<file path="src/rtl/shift_multiplier.sv">
// shift_multiplier: sequential unsigned shift-and-add multiplier.
// Produces the 2N-bit product of A and B, consuming one multiplier bit per
// rising clock edge. A new multiplication starts whenever rst_n is released.
// The result is final after N edges and then holds until the next reset.
//
// Optional feature macro: SHIFT_MULT_DONE_EN (adds the registered done port).
//
// Ports:
//   clk      - clock, all state updates on the rising edge
//   rst_n    - asynchronous active-low reset; release starts a multiply
//   A        - N-bit unsigned multiplicand, read live while running
//   B        - N-bit unsigned multiplier, read live while running
//   product  - 2N-bit accumulator (partial sums while running, A*B when done)
//   done     - (SHIFT_MULT_DONE_EN only) high once all N bits are consumed
module shift_multiplier #(
  parameter int unsigned N = 4
) (
  input  logic           clk,
  input  logic           rst_n,
  input  logic [N-1:0]   A,
  input  logic [N-1:0]   B,
  output logic [2*N-1:0] product
`ifdef SHIFT_MULT_DONE_EN
  ,
  output logic           done
`endif
);

  localparam int unsigned PW = 2 * N;
  localparam int unsigned CW = $clog2(N + 1);

  logic [PW-1:0] acc_q, acc_d;
  logic [CW-1:0] cnt_q, cnt_d;
  logic [N-1:0]  b_sh_c;
  logic          run_c;

  // Still consuming multiplier bits; cnt == N is the terminal (done) state.
  assign run_c  = (cnt_q < CW'(N));
  // Current multiplier bit lands in bit 0; avoids an over-wide bit select.
  assign b_sh_c = B >> cnt_q;

  // Next-state: conditionally add the shifted multiplicand, advance the index.
  always_comb begin
    acc_d = acc_q;
    cnt_d = cnt_q;
    if (run_c) begin
      if (b_sh_c[0]) begin
        acc_d = acc_q + (PW'(A) << cnt_q);
      end
      cnt_d = cnt_q + CW'(1);
    end
  end

  // Accumulator and bit index registers.
  always_ff @(posedge clk or negedge rst_n) begin
    if (!rst_n) begin
      acc_q <= '0;
      cnt_q <= '0;
    end else begin
      acc_q <= acc_d;
      cnt_q <= cnt_d;
    end
  end

  assign product = acc_q;

`ifdef SHIFT_MULT_DONE_EN
  logic done_q, done_d;

  // Rises on the same edge that the index reaches N.
  always_comb begin
    done_d = (cnt_d == CW'(N));
  end

  always_ff @(posedge clk or negedge rst_n) begin
    if (!rst_n) begin
      done_q <= 1'b0;
    end else begin
      done_q <= done_d;
    end
  end

  assign done = done_q;
`endif

endmodule

</file>
<file path="config.mk">
export PLATFORM = asap7
export DESIGN_NAME = shift_multiplier
export DESIGN_NICKNAME = d
export VERILOG_FILES = /design/src/rtl/shift_multiplier.sv
export SDC_FILE = /design/constraint.sdc
export NUM_CORES = 1
export LEC_CHECK = 0
export ABC_CLOCK_PERIOD_IN_PS = 530
export BUFFER_PORTS_ARGS = -buffer_cell BUFx3_ASAP7_75t_R
export CELL_PAD_IN_SITES_DETAIL_PLACEMENT = 0
export CELL_PAD_IN_SITES_GLOBAL_PLACEMENT = 1
export CORE_MARGIN = 1.5
export CORE_UTILIZATION = 30
export CORNER = WC
export DETAILED_ROUTE_END_ITERATION = 16
export GPL_TIMING_DRIVEN = 0
export PLACE_DENSITY_LB_ADDON = 0.1
export SYNTH_ARGS = -nofsm -noshare
export SYNTH_HDL_FRONTEND = slang
export SYNTH_SLANG_ARGS = --single-unit
</file>
<file path="constraint.sdc">
# times in ps, capacitances in fF
create_clock -name clk -period 530 [get_ports clk]
set_clock_uncertainty 20 [all_clocks]
set_input_delay 159 -clock clk [delete_from_list [all_inputs] [get_ports clk]]
set_output_delay 159 -clock clk [all_outputs]
set_load 2 [all_outputs]
</file>
Word-level counts from Yosys, hierarchy flattened
Cells that the tools add are included.
{"block": "op_classes", "addsub": 2, "multipliers": 0, "n_div": 0, "n_lt_le_gt_ge": 1, "eq_ne": 0, "shifts": 2, "n_mux": 0, "bitwise": 0, "n_reduce_logical": 1}
{"op": "$add 8x8->8", "count": 1}
{"op": "$shl 4x3->8", "count": 1}
{"op": "$shr 4x3->1", "count": 1}
{"op": "$add 3x1->3 const B", "count": 1}
{"op": "$lt 3x3->1 const B", "count": 1}
{"op": "$reduce_and 2->1", "count": 1}
{"block": "totals", "register_bits": 11, "latch_bits": 0, "mem_bits_rw": 0, "mem_bits_ro": 0, "input_bits": 10, "elab_cells": 8, "memories": 0}

Logic depth before layout (Yosys ltp)
Gate-level depths: netlist (run 1).
{"block": "logic_depth", "ltp_word": 2, "ltp_mapped": 9, "ltp_nobuf": 8}

Least setup slack after synthesis (run 1)
OpenSTA, ideal clock, no wires.
{"block": "synth_timing", "kind": "input-to-reg", "startpoint": "input port A[1]", "endpoint": "register acc_q[4], in the netlist product[4]", "setup_ps": 11.9, "arrival_time_ps": 502.1, "setup_slack_ps": -4.0, "cell_stages": 8, "path_buffers": 0, "path_cell_list": "AND2x4 > AO21x2 > AND2x2 > FAx1 > MAJx2 > MAJx2 > XNOR2x2 > OA21x2"}
{"block": "synth_via", "elab_chain_len": 2}
{"element": "start, declared", "line": "20", "rtl": "input logic [N-1:0] A,"}
{"element": "$shl 4x3->8", "line": "48", "rtl": "acc_d = acc_q + (PW'(A) << cnt_q);"}
{"element": "$add 8x8->8", "line": "48"}
{"element": "end signal, assigned", "line": "57", "rtl": "acc_q <= '0;"}
{"element": "end signal, assigned", "line": "60", "rtl": "acc_q <= acc_d;"}
{"element": "end, declared", "line": "32", "rtl": "logic [PW-1:0] acc_q, acc_d;"}
Every way passes these cells.
A chain may end at the register's enable or synchronous reset.

Worst setup path after layout (run 1)
{"block": "layout_timing", "startpoint": "register cnt_q[0]", "endpoint": "register acc_q[2], in the netlist product[2]"}
{"block": "layout_via", "elab_chain_len": 2, "word_cells_on_any_way": 5}
{"element": "start, declared", "line": "33", "rtl": "logic [CW-1:0] cnt_q, cnt_d;"}
{"element": "start signal, assigned", "line": "61", "rtl": "cnt_q <= cnt_d;"}
{"element": "$shl 4x3->8 (tied with other cells)", "line": "48"}
{"element": "$add 8x8->8 / $reduce_and 2->1 (equally long branches)"}
Parallel ways exist; a longest one is shown, timed or not.

==> results of run 1 <==
[kinds of logic (layout without fill, tap and decap cells)]
group / Yosys count / after routing
compound gates: 30 / 30
xor+xnor: 14 / 14
fa+ha+maj: 5 / 5
buf+inv: 20 / 47
flops: 11 / 11
other cells: 1 / 11
simple gates: 33 / 33
[per-layer routing]
metal,GRT usage,vias to the layer above,share of wire,routed length (um)
M1,-,446,-,-
M2,0.0869,652,0.43,141
M5,0.0182,0,0.043,14
M7,0,-,0,0
M3,0.0779,32,0.49,159
M6,0,0,0,0
M4,0.0135,13,0.037,12
[report_power, final]
group | internal, mW | switching [mW] | total [mW]
Sequential | 0.0216 | 0.00478 | 0.0264
Combinational | 0.0180 | 0.0149 | 0.0331
Clock | 0.00595 | 0.00745 | 0.0134
[sequential cells by signal (all words and copies together) (netlist names)]
| register | count |
|---|---|
| cnt_q | 3 |
| product | 8 |
[area by class of cell]
| cell class | count | area, um2 |
|---|---|---|
| fill | 260 | 30.5 |
| multi-input combinational | 82 | 10.1 |
| sequential | 11 | 4.17 |
| timing repair buffer | 23 | 1.95 |
| tap | 52 | 1.52 |
| inverter | 16 | 0.744 |
| buffer | 4 | 0.569 |
| tie | 11 | 0.481 |
| clock buffer | 4 | 0.292 |
[what timing repair did]
action | CTS | global route
setup buffers | 2 | 4
hold buffers | 0 | 0
endpoints found under the setup margin | 2 | 4
pin swaps | 3 | 3
resized for setup | 1 | 2
[critical path, stage by stage (launching register included)]
cell         delay [ps]
DFFASRHQNx1         105
BUFx12               51
AND2x4               30
AO21x2               47
AND2x4               33
FAx1                 42
BUFx3                42
XNOR2x2              51
AND2x2               30
XNOR2x2              42
[layout by cell type, fill, tap and decap left out, drive strengths merged]
cell	count
AND5	1
NOR2	3
INV	16
OA211	4
AO211	2
OA22	1
AO32	1
AO31	1
XNOR2	13
OR3	2
OAI22	1
BUF	31
MAJ	4
AND4	1
AND2	12
AND3	5
OR4	1
NAND2	8
AOI21	3
AOI211	1
XOR2	1
AO221	1
OA221	1
TIEHI	11
AOI221	2
OA21	3
AOI22	1
AO21	8
DFFASRHQN	11
FA	1
[cell usage after synthesis (2+ instances only)]
cell type,number
AND2x2,11
AND3x1,5
AO211x2,2
AO21x1,7
AOI21x1,3
AOI221x1,2
DFFASRHQNx1,11
INVx1,14
INVx2,2
MAJx2,4
NAND2x1,8
NOR2x1,3
OA211x2,4
OA21x2,3
OR3x1,2
XNOR2x1,4
XNOR2x2,9
[final timing paths]
kind | start | to | cells after the start
min reg2reg | product[1] | product[1] | 1
min | product[1] | product[1] | 1
max in group asynchronous | rst_n | cnt_q[0] | 1
min in group asynchronous | rst_n | product[3] | 1
max reg2reg | cnt_q[0] | product[2] | 9
max | cnt_q[0] | product[2] | 9
==> flow_summary.toml, run 1 <==
[synthesis]
ys_seq_area_frac = 0.267
synthCells = 114
ys.flop_type = "DFFASRHQNx1"
synth_top_area_frac = 0.267
synth_area_leader_cell = "DFFASRHQNx1"
async_flop_share = 1.00
avgSynthCellArea_um2 = 0.137
synthXorXnorAreaFrac = 0.147
synth-compound-area-share = 0.259
netlist_area_um2 = 15.6
synth-simple-area-share = 0.192
ys_ff_latch = 11
synthAdderAreaFrac = 0.0466
yosysWarnings = 1
synthTopCellsByArea = "DFFASRHQNx1, XNOR2x2, AND2x2"
synth_comb_area_leader = "compound AO/OA/AOI/OAI gates"
ys_types = 37

[global_routing]
grt_max_degree = 12
grt-ovfl-total = 0
grt_util_all_layers = 0.0403
grt_pass1_wl_um = 513
grt_pass1_vias = 1060

[placement]
port_buffers = 17
dp_hpwl_um = 261
pre_cts_ws_ps = -46.1
gp_congestion = 0.524
placed_area_um2 = 19.1
dp.cells = 193

[sta]
hold_violations = 0
clock.fmax_mhz = 1920
slew_viol_final = 0
fin_crit_sh = 0.982
period_needed_ps = 521
whs_ps = 63.2
setup_viol = 0
slew_headroom = 0.720
tightest_slew_ps = 89.5
rsz0062_at_grt = "true"
tns_ps = 0
postLayoutSetupSlackWorst_ps = 9.45

[clock_tree]
clock_latency_ps = 62
clk_pin_slew_ps = 38
cts_max_level = 1
clk_path_buf_depth = 2
cts_root_buf = "BUFx2"
cts_sinks = 11
cts_tree = "done"
numCtsBuffers = 3

[setup_path]
r2r_setup_slack_ps = 9
cp_max_fo = 6
worstSetupPathType = "reg -> reg"
start_kind = "flop"
worst_setup_path_end_kind = "flop"
arrival_ps = 537
required_ps = 546

[flow_run]
drv_cap = 0

[die]
initial_core_util = 0.310
die_h_um = 10.2
dieArea_um2 = 104
fp.dieW_um = 10.2
pin_count = 18
fp-row-count = 26
core_um2 = 50.4

[cells_and_area]
syn2layout_area_growth_pct = 27.1
final_nets = 163
n_antenna_cell = 0
post-route-cell-area_um2 = 19.9
drive_gt1_frac = 0.477
final_core_util = 0.394
stdcell_count = 203

[route]
vias = 1143
detail-route-antenna-nets = 0
wl_um = 327
drtIter0Drc = 18
via_per_inst = 5.63
drc = 0
drtPass1Iterations = 2
routedWlPerCell_um = 1.61

[min_path]
hp-class = "reg -> reg"

[pwr]
total_power_uw = 72.9
vdd_drop_max_uv = 548
power.leakage_nw = 221
power_density_nw_per_um2 = 3670

[run_status]
status = "finished clean"
(Power assumes the default switching activity.)
==> inputs of run 2 (changes only) <==
--- a/config.mk
+++ b/config.mk
@@ -5,13 +5,14 @@
 export SDC_FILE = /design/constraint.sdc
 export NUM_CORES = 1
 export LEC_CHECK = 0
-export ABC_CLOCK_PERIOD_IN_PS = 530
+export ABC_CLOCK_PERIOD_IN_PS = 660
 export BUFFER_PORTS_ARGS = -buffer_cell BUFx3_ASAP7_75t_R
 export CELL_PAD_IN_SITES_DETAIL_PLACEMENT = 0
 export CELL_PAD_IN_SITES_GLOBAL_PLACEMENT = 1
 export CORE_MARGIN = 1.5
 export CORE_UTILIZATION = 30
 export CORNER = WC
+export CTS_CLUSTER_DIAMETER = 10
 export DETAILED_ROUTE_END_ITERATION = 16
 export GPL_TIMING_DRIVEN = 0
 export PLACE_DENSITY_LB_ADDON = 0.1
==> constraint.sdc (replaced) <==
# times in ps, capacitances in fF
create_clock -name clk -period 660 [get_ports clk]
set_clock_uncertainty 20 [all_clocks]
set_input_delay 198 -clock clk [delete_from_list [all_inputs] [get_ports clk]]
set_output_delay 198 -clock clk [all_outputs]
set_load 2 [all_outputs]
==> run 2 against run 1 <==
Effect of this change: hold slack lost 0.23 ps; clock-buffer cell count unchanged; maximum frequency shrank 6.0%; critical path depth is the same; global-route usage is 0.069 points higher; register-to-register slack improved by 97 ps; highest routed layer unchanged.
==> flow_summary.toml, run 2 (synthesis results as in run 1) <==
[run_status]
status = "finished clean"

[route]
drc = 0
drtPass1Iterations = 2
routed-wl-m3_um = 157
wl_um = 321
vias = 1116
m4_length_um = 20
detail-route-antenna-nets = 0
drtIter0Drc = 9
wl_m2_um = 129
routedWlPerCell_um = 1.63
dr.max_layer_used = "M5"
via_per_inst = 5.66

[setup_path]
cp_max_fo = 10
start_kind = "flop"
cp_slowest_stage_delay_ps = 119
required_ps = 674
arrival_ps = 568
crit_top_cell = "MAJx2"
crit_path_top_delay_cell = "DFFASRHQNx1"
path_cells = "BUFx12f, INVx2, AO21x2, AND2x2, FAx1, MAJx2, MAJx2, XNOR2x2, OA21x2"
worst_setup_path_end_kind = "flop"
worstSetupPathType = "reg -> reg"

[die]
die_h_um = 10.2
core_um2 = 50.4
dieArea_um2 = 104
pin_count = 18
fp-row-count = 26
initial_core_util = 0.310
fp.dieW_um = 10.2

[global_routing]
grt_pass1_vias = 1079
grt_max_degree = 12
grt_pass1_wl_um = 520
grt_util_all_layers = 0.0410
grt-ovfl-total = 0

[clock_tree]
numCtsBuffers = 3
clk_pin_slew_ps = 37
cts_resized = 0
cts_sinks = 11
cts_max_level = 1
cts_root_buf = "BUFx2"
cts_hold_buf = 0
clk_path_buf_depth = 2
clock_latency_ps = 61
cts_setup_buffers = 0
cts_tree = "done"

[sta]
period_needed_ps = 554
hold_violations = 0
slew_headroom = 0.706
clock.fmax_mhz = 1810
tightest_slew_ps = 94.2
slew_viol_final = 0
tns_ps = 0
setup_viol = 0
postLayoutSetupSlackWorst_ps = 106
rsz0062_at_grt = "false"
fin_crit_sh = 0.839

[cells_and_area]
nFillCells = 262
drive_gt1_frac = 0.455
stdcell_count = 197
final_common_cell = "BUFx3"
final_nets = 157
syn2layout_area_growth_pct = 23.9
post-route-cell-area_um2 = 19.4
mostFrequentLayoutCells = "BUFx3, INVx1, AND2x2, DFFASRHQNx1, TIEHIx1"
n_antenna_cell = 0
largest_reg_flops = 8

[placement]
dp_hpwl_um = 262
port_buffers = 17
placed_area_um2 = 19.1
dp.cells = 193
pre_cts_ws_ps = 38.5
gp_congestion = 0.518

[pwr]
p_int_uw = 36.4
seq_power_share = 0.366
vdd_drop_max_uv = 413
power_switching_uw = 21.5
switching_share = 0.369
power.leakage_nw = 211
p_clk_frac = 0.181
power_density_nw_per_um2 = 3000
p_comb_frac = 0.453
total_power_uw = 58.1

[flow_run]
drv_cap = 0

[min_path]
hp-class = "reg -> reg"
[run 2: cell count changes in the layout (fill, tap and decap cells not counted), sizes merged]
| cell | delta |
|---|---|
| BUF | -6 |
[run 2: path summary, 6_finish.rpt]
path	from	cells past startpoint	slack, ps	end
min in group asynchronous	rst_n	1	109	product[5]
max reg2reg	cnt_q[0]	9	106	product[4]
max	cnt_q[0]	9	106	product[4]
max in group asynchronous	rst_n	1	491	cnt_q[1]
min reg2reg	product[1]	1	63	product[1]
min	product[1]	1	63	product[1]
[run 2: critical path, delay by kind of cell (launching register included)]
family / cells / cell delay [ps]
simple gates: 1 / 37
fa+ha+maj: 3 / 149
compound gates: 2 / 79
buf+inv: 2 / 74
flops: 1 / 119
xor+xnor: 1 / 46
[run 2: per-stage QoR]
step	utilization	hold slack [ps]
6_report	0.384	63.0
5_1_grt	0.384	66.4
4_1_cts	0.384	64.2
3_5_place_dp	0.378	64.5
3_3_place_gp	0.378	65.1
2_1_floorplan	-	60.9
[run 2: power by group through the flow]
stage	clock [mW]	sequential, mW	combinational (mW)
finish	0.0105	0.0212	0.0263
global route	0.0113	0.0215	0.0276
CTS	0.0109	0.0213	0.0266
detailed placement	0	0.0217	0.0265
global placement	0	0.0216	0.0266
floorplan	0	0.0211	0.0192
[run 2: final cells by class]
cell class              instances  area (um2)  share of cell area
well taps                      52        1.52              0.0783
repair buffers                 17        1.49              0.0768
plain buffers                   4       0.598              0.0309
clock buffers                   4       0.292              0.0151
tie cells                      11       0.481              0.0248
multi-input cells              82        10.1               0.521
flip-flops and latches         11        4.17               0.215
inverters                      16       0.729              0.0377
[run 2: routing by layer]
metal	global-route usage	up-vias
M1	-	435
M2	0.0865	628
M3	0.0813	40
M4	0.0147	13
M5	0.0169	0
M6	0	0
M7	0	-
==> inputs of run 3 (changes only) <==
--- a/config.mk
+++ b/config.mk
@@ -5,7 +5,7 @@
 export SDC_FILE = /design/constraint.sdc
 export NUM_CORES = 1
 export LEC_CHECK = 0
-export ABC_CLOCK_PERIOD_IN_PS = 660
+export ABC_CLOCK_PERIOD_IN_PS = 490
 export BUFFER_PORTS_ARGS = -buffer_cell BUFx3_ASAP7_75t_R
 export CELL_PAD_IN_SITES_DETAIL_PLACEMENT = 0
 export CELL_PAD_IN_SITES_GLOBAL_PLACEMENT = 1
==> constraint.sdc (replaced) <==
# times in ps, capacitances in fF
create_clock -name clk -period 490 [get_ports clk]
set_clock_uncertainty 20 [all_clocks]
set_input_delay 147 -clock clk [delete_from_list [all_inputs] [get_ports clk]]
set_output_delay 147 -clock clk [all_outputs]
set_load 2 [all_outputs]
==> run 3 against run 2 <==
Effect of this change: the flow now finishes with violations (negative setup slack); wire length fell by 1.2%; clock power up 34%; non-clock buffer count rose by 5; maximum frequency up 6.6%; clock-buffer cell count unchanged; global-route usage barely moved; final cell count increased by 2.5%; critical path type unchanged.
==> flow_summary.toml, run 3 (synthesis results as in run 1) <==
[sta]
clock.fmax_mhz = 1930
slew_viol_final = 0
tightest_slew_ps = 91.3
setup_viol = 6
postLayoutSetupSlackWorst_ps = -29.4
slew_headroom = 0.715
whs_ps = 56.9
hold_violations = 0
rsz0062_at_grt = "true"
fin_crit_sh = 1.06
tns_ps = -132
period_needed_ps = 519

[cells_and_area]
syn2layout_area_growth_pct = 27.1
nFillCells = 284
n_antenna_cell = 0
mostFrequentLayoutCells = "BUFx3, INVx1, DFFASRHQNx1, TIEHIx1"
drive_gt1_frac = 0.473
final_common_cell = "BUFx3"
largest_reg_flops = 8
final_nets = 162
stdcell_count = 202

[die]
fp.dieW_um = 10.2
dieArea_um2 = 104
initial_core_util = 0.310
core_um2 = 50.4
fp-row-count = 26
die_h_um = 10.2
pin_count = 18

[run_status]
violations = "negative setup slack"
status = "complete, but fails checks"

[placement]
pre_cts_ws_ps = -67.7
dp_hpwl_um = 256
gp_congestion = 0.511
port_buffers = 17
dp.cells = 193

[global_routing]
grt_pass1_vias = 1104
grt-ovfl-total = 0
grt_max_degree = 12
grt_util_all_layers = 0.0405
grt_pass1_wl_um = 526

[setup_path]
required_ps = 501
worstSetupPathType = "reg -> reg"
worst_setup_path_end_kind = "flop"
crit_top_cell = "AND2x4"
path_cells = "BUFx12, AND2x4, AO21x2, BUFx2, OA221x2, MAJx2, XNOR2x2, AND2x4, XNOR2x1"
cp_slowest_stage_delay_ps = 104
r2r_end = "product[3]"
arrival_ps = 530
cp_max_fo = 7
start_kind = "flop"
r2r_start = "cnt_q[0]"
critical_path_buf_inv_count = 2
crit_path_top_delay_cell = "DFFASRHQNx1"
critical_path.top_delay_family = "flip-flops"
r2r_setup_slack_ps = -29
reg2reg_depth = 9

[pwr]
vdd_drop_max_uv = 706
total_power_uw = 78.3
power.leakage_nw = 222
power_density_nw_per_um2 = 3940

[route]
drtIter0Drc = 19
via_per_inst = 5.61
drc = 0
detail-route-antenna-nets = 0
drtPass1Iterations = 4
routedWlPerCell_um = 1.57
wl_um = 317
vias = 1134

[clock_tree]
clk_path_buf_depth = 2
cts_hold_buf = 0
cts_max_level = 1
cts_tree = "done"
clock_latency_ps = 62
cts_sinks = 11
numCtsBuffers = 3
clk_pin_slew_ps = 37
cts_root_buf = "BUFx2"

[min_path]
hp-class = "in -> async"

[flow_run]
drv_cap = 0
-- run 3: cell types whose count changed in the layout (fill, tap and decap cells not counted) --
cell and delta:
INVx3 +1, AND2x2 -2, BUFx3 +2, AND2x4 +2, BUFx2 +3, INVx2 -1, BUFx12f -1, BUFx12 +1
-- run 3: timing repair --
action                     CTS  global route
gates resized for setup      4             1
setup buffers                5             0
pin swaps                    3             1
setup endpoints to repair    6             6
-- run 3: power by group --
part           internal [mW]  switching (mW)
registers             0.0233         0.00523
logic                 0.0195          0.0159
clock network        0.00643         0.00771
-- run 3: how the worst max path moves through the flow --
stage / start / endpoint / slack, ps / depth (start not counted)
3_5_place_dp: A[0] / product[4] / -68 / 9
3_3_place_gp: A[0] / product[4] / -65 / 9
5_1_grt: cnt_q[0] / product[4] / -43 / 9
6_report: cnt_q[0] / product[3] / -29 / 9
2_1_floorplan: cnt_q[0] / product[4] / -20 / 9
4_1_cts: cnt_q[0] / product[4] / -33 / 9
-- run 3: per-layer routing --
layer	track usage	share of wire	routed length, um	vias up
M3	0.0822	0.48	153	41
M2	0.0844	0.41	130	637
M1	-	-	-	443
M6	0	0	0	0
M5	0.0144	0.041	13	0
M4	0.0155	0.060	19	13
M7	0	0	0	-
-- run 3: cell type report --
type	count	area, um2	area share
flip-flops and latches	11	4.17	0.210
tie cells	11	0.481	0.0242
plain buffers	4	0.569	0.0286
repair buffers	22	1.88	0.0947
multi-input cells	82	10.2	0.514
clock buffers	4	0.292	0.0147
inverters	16	0.744	0.0374
well taps	52	1.52	0.0764
-- run 3: metrics by stage --
step,cell area [um2],utilization
floorplan,16.1,-
global placement,19.1,0.378
detailed placement,19.1,0.378
CTS,19.8,0.393
global route,19.9,0.394
finish,19.9,0.394
-- run 3: worst register-to-register path: cells and delay by family, from the launching register on --
kind            cells  stage delay, ps
fa+ha+maj           1              48
flops               1             104
compound gates      2              98
buf+inv             2              85
xor+xnor            2              77
simple gates        2              58
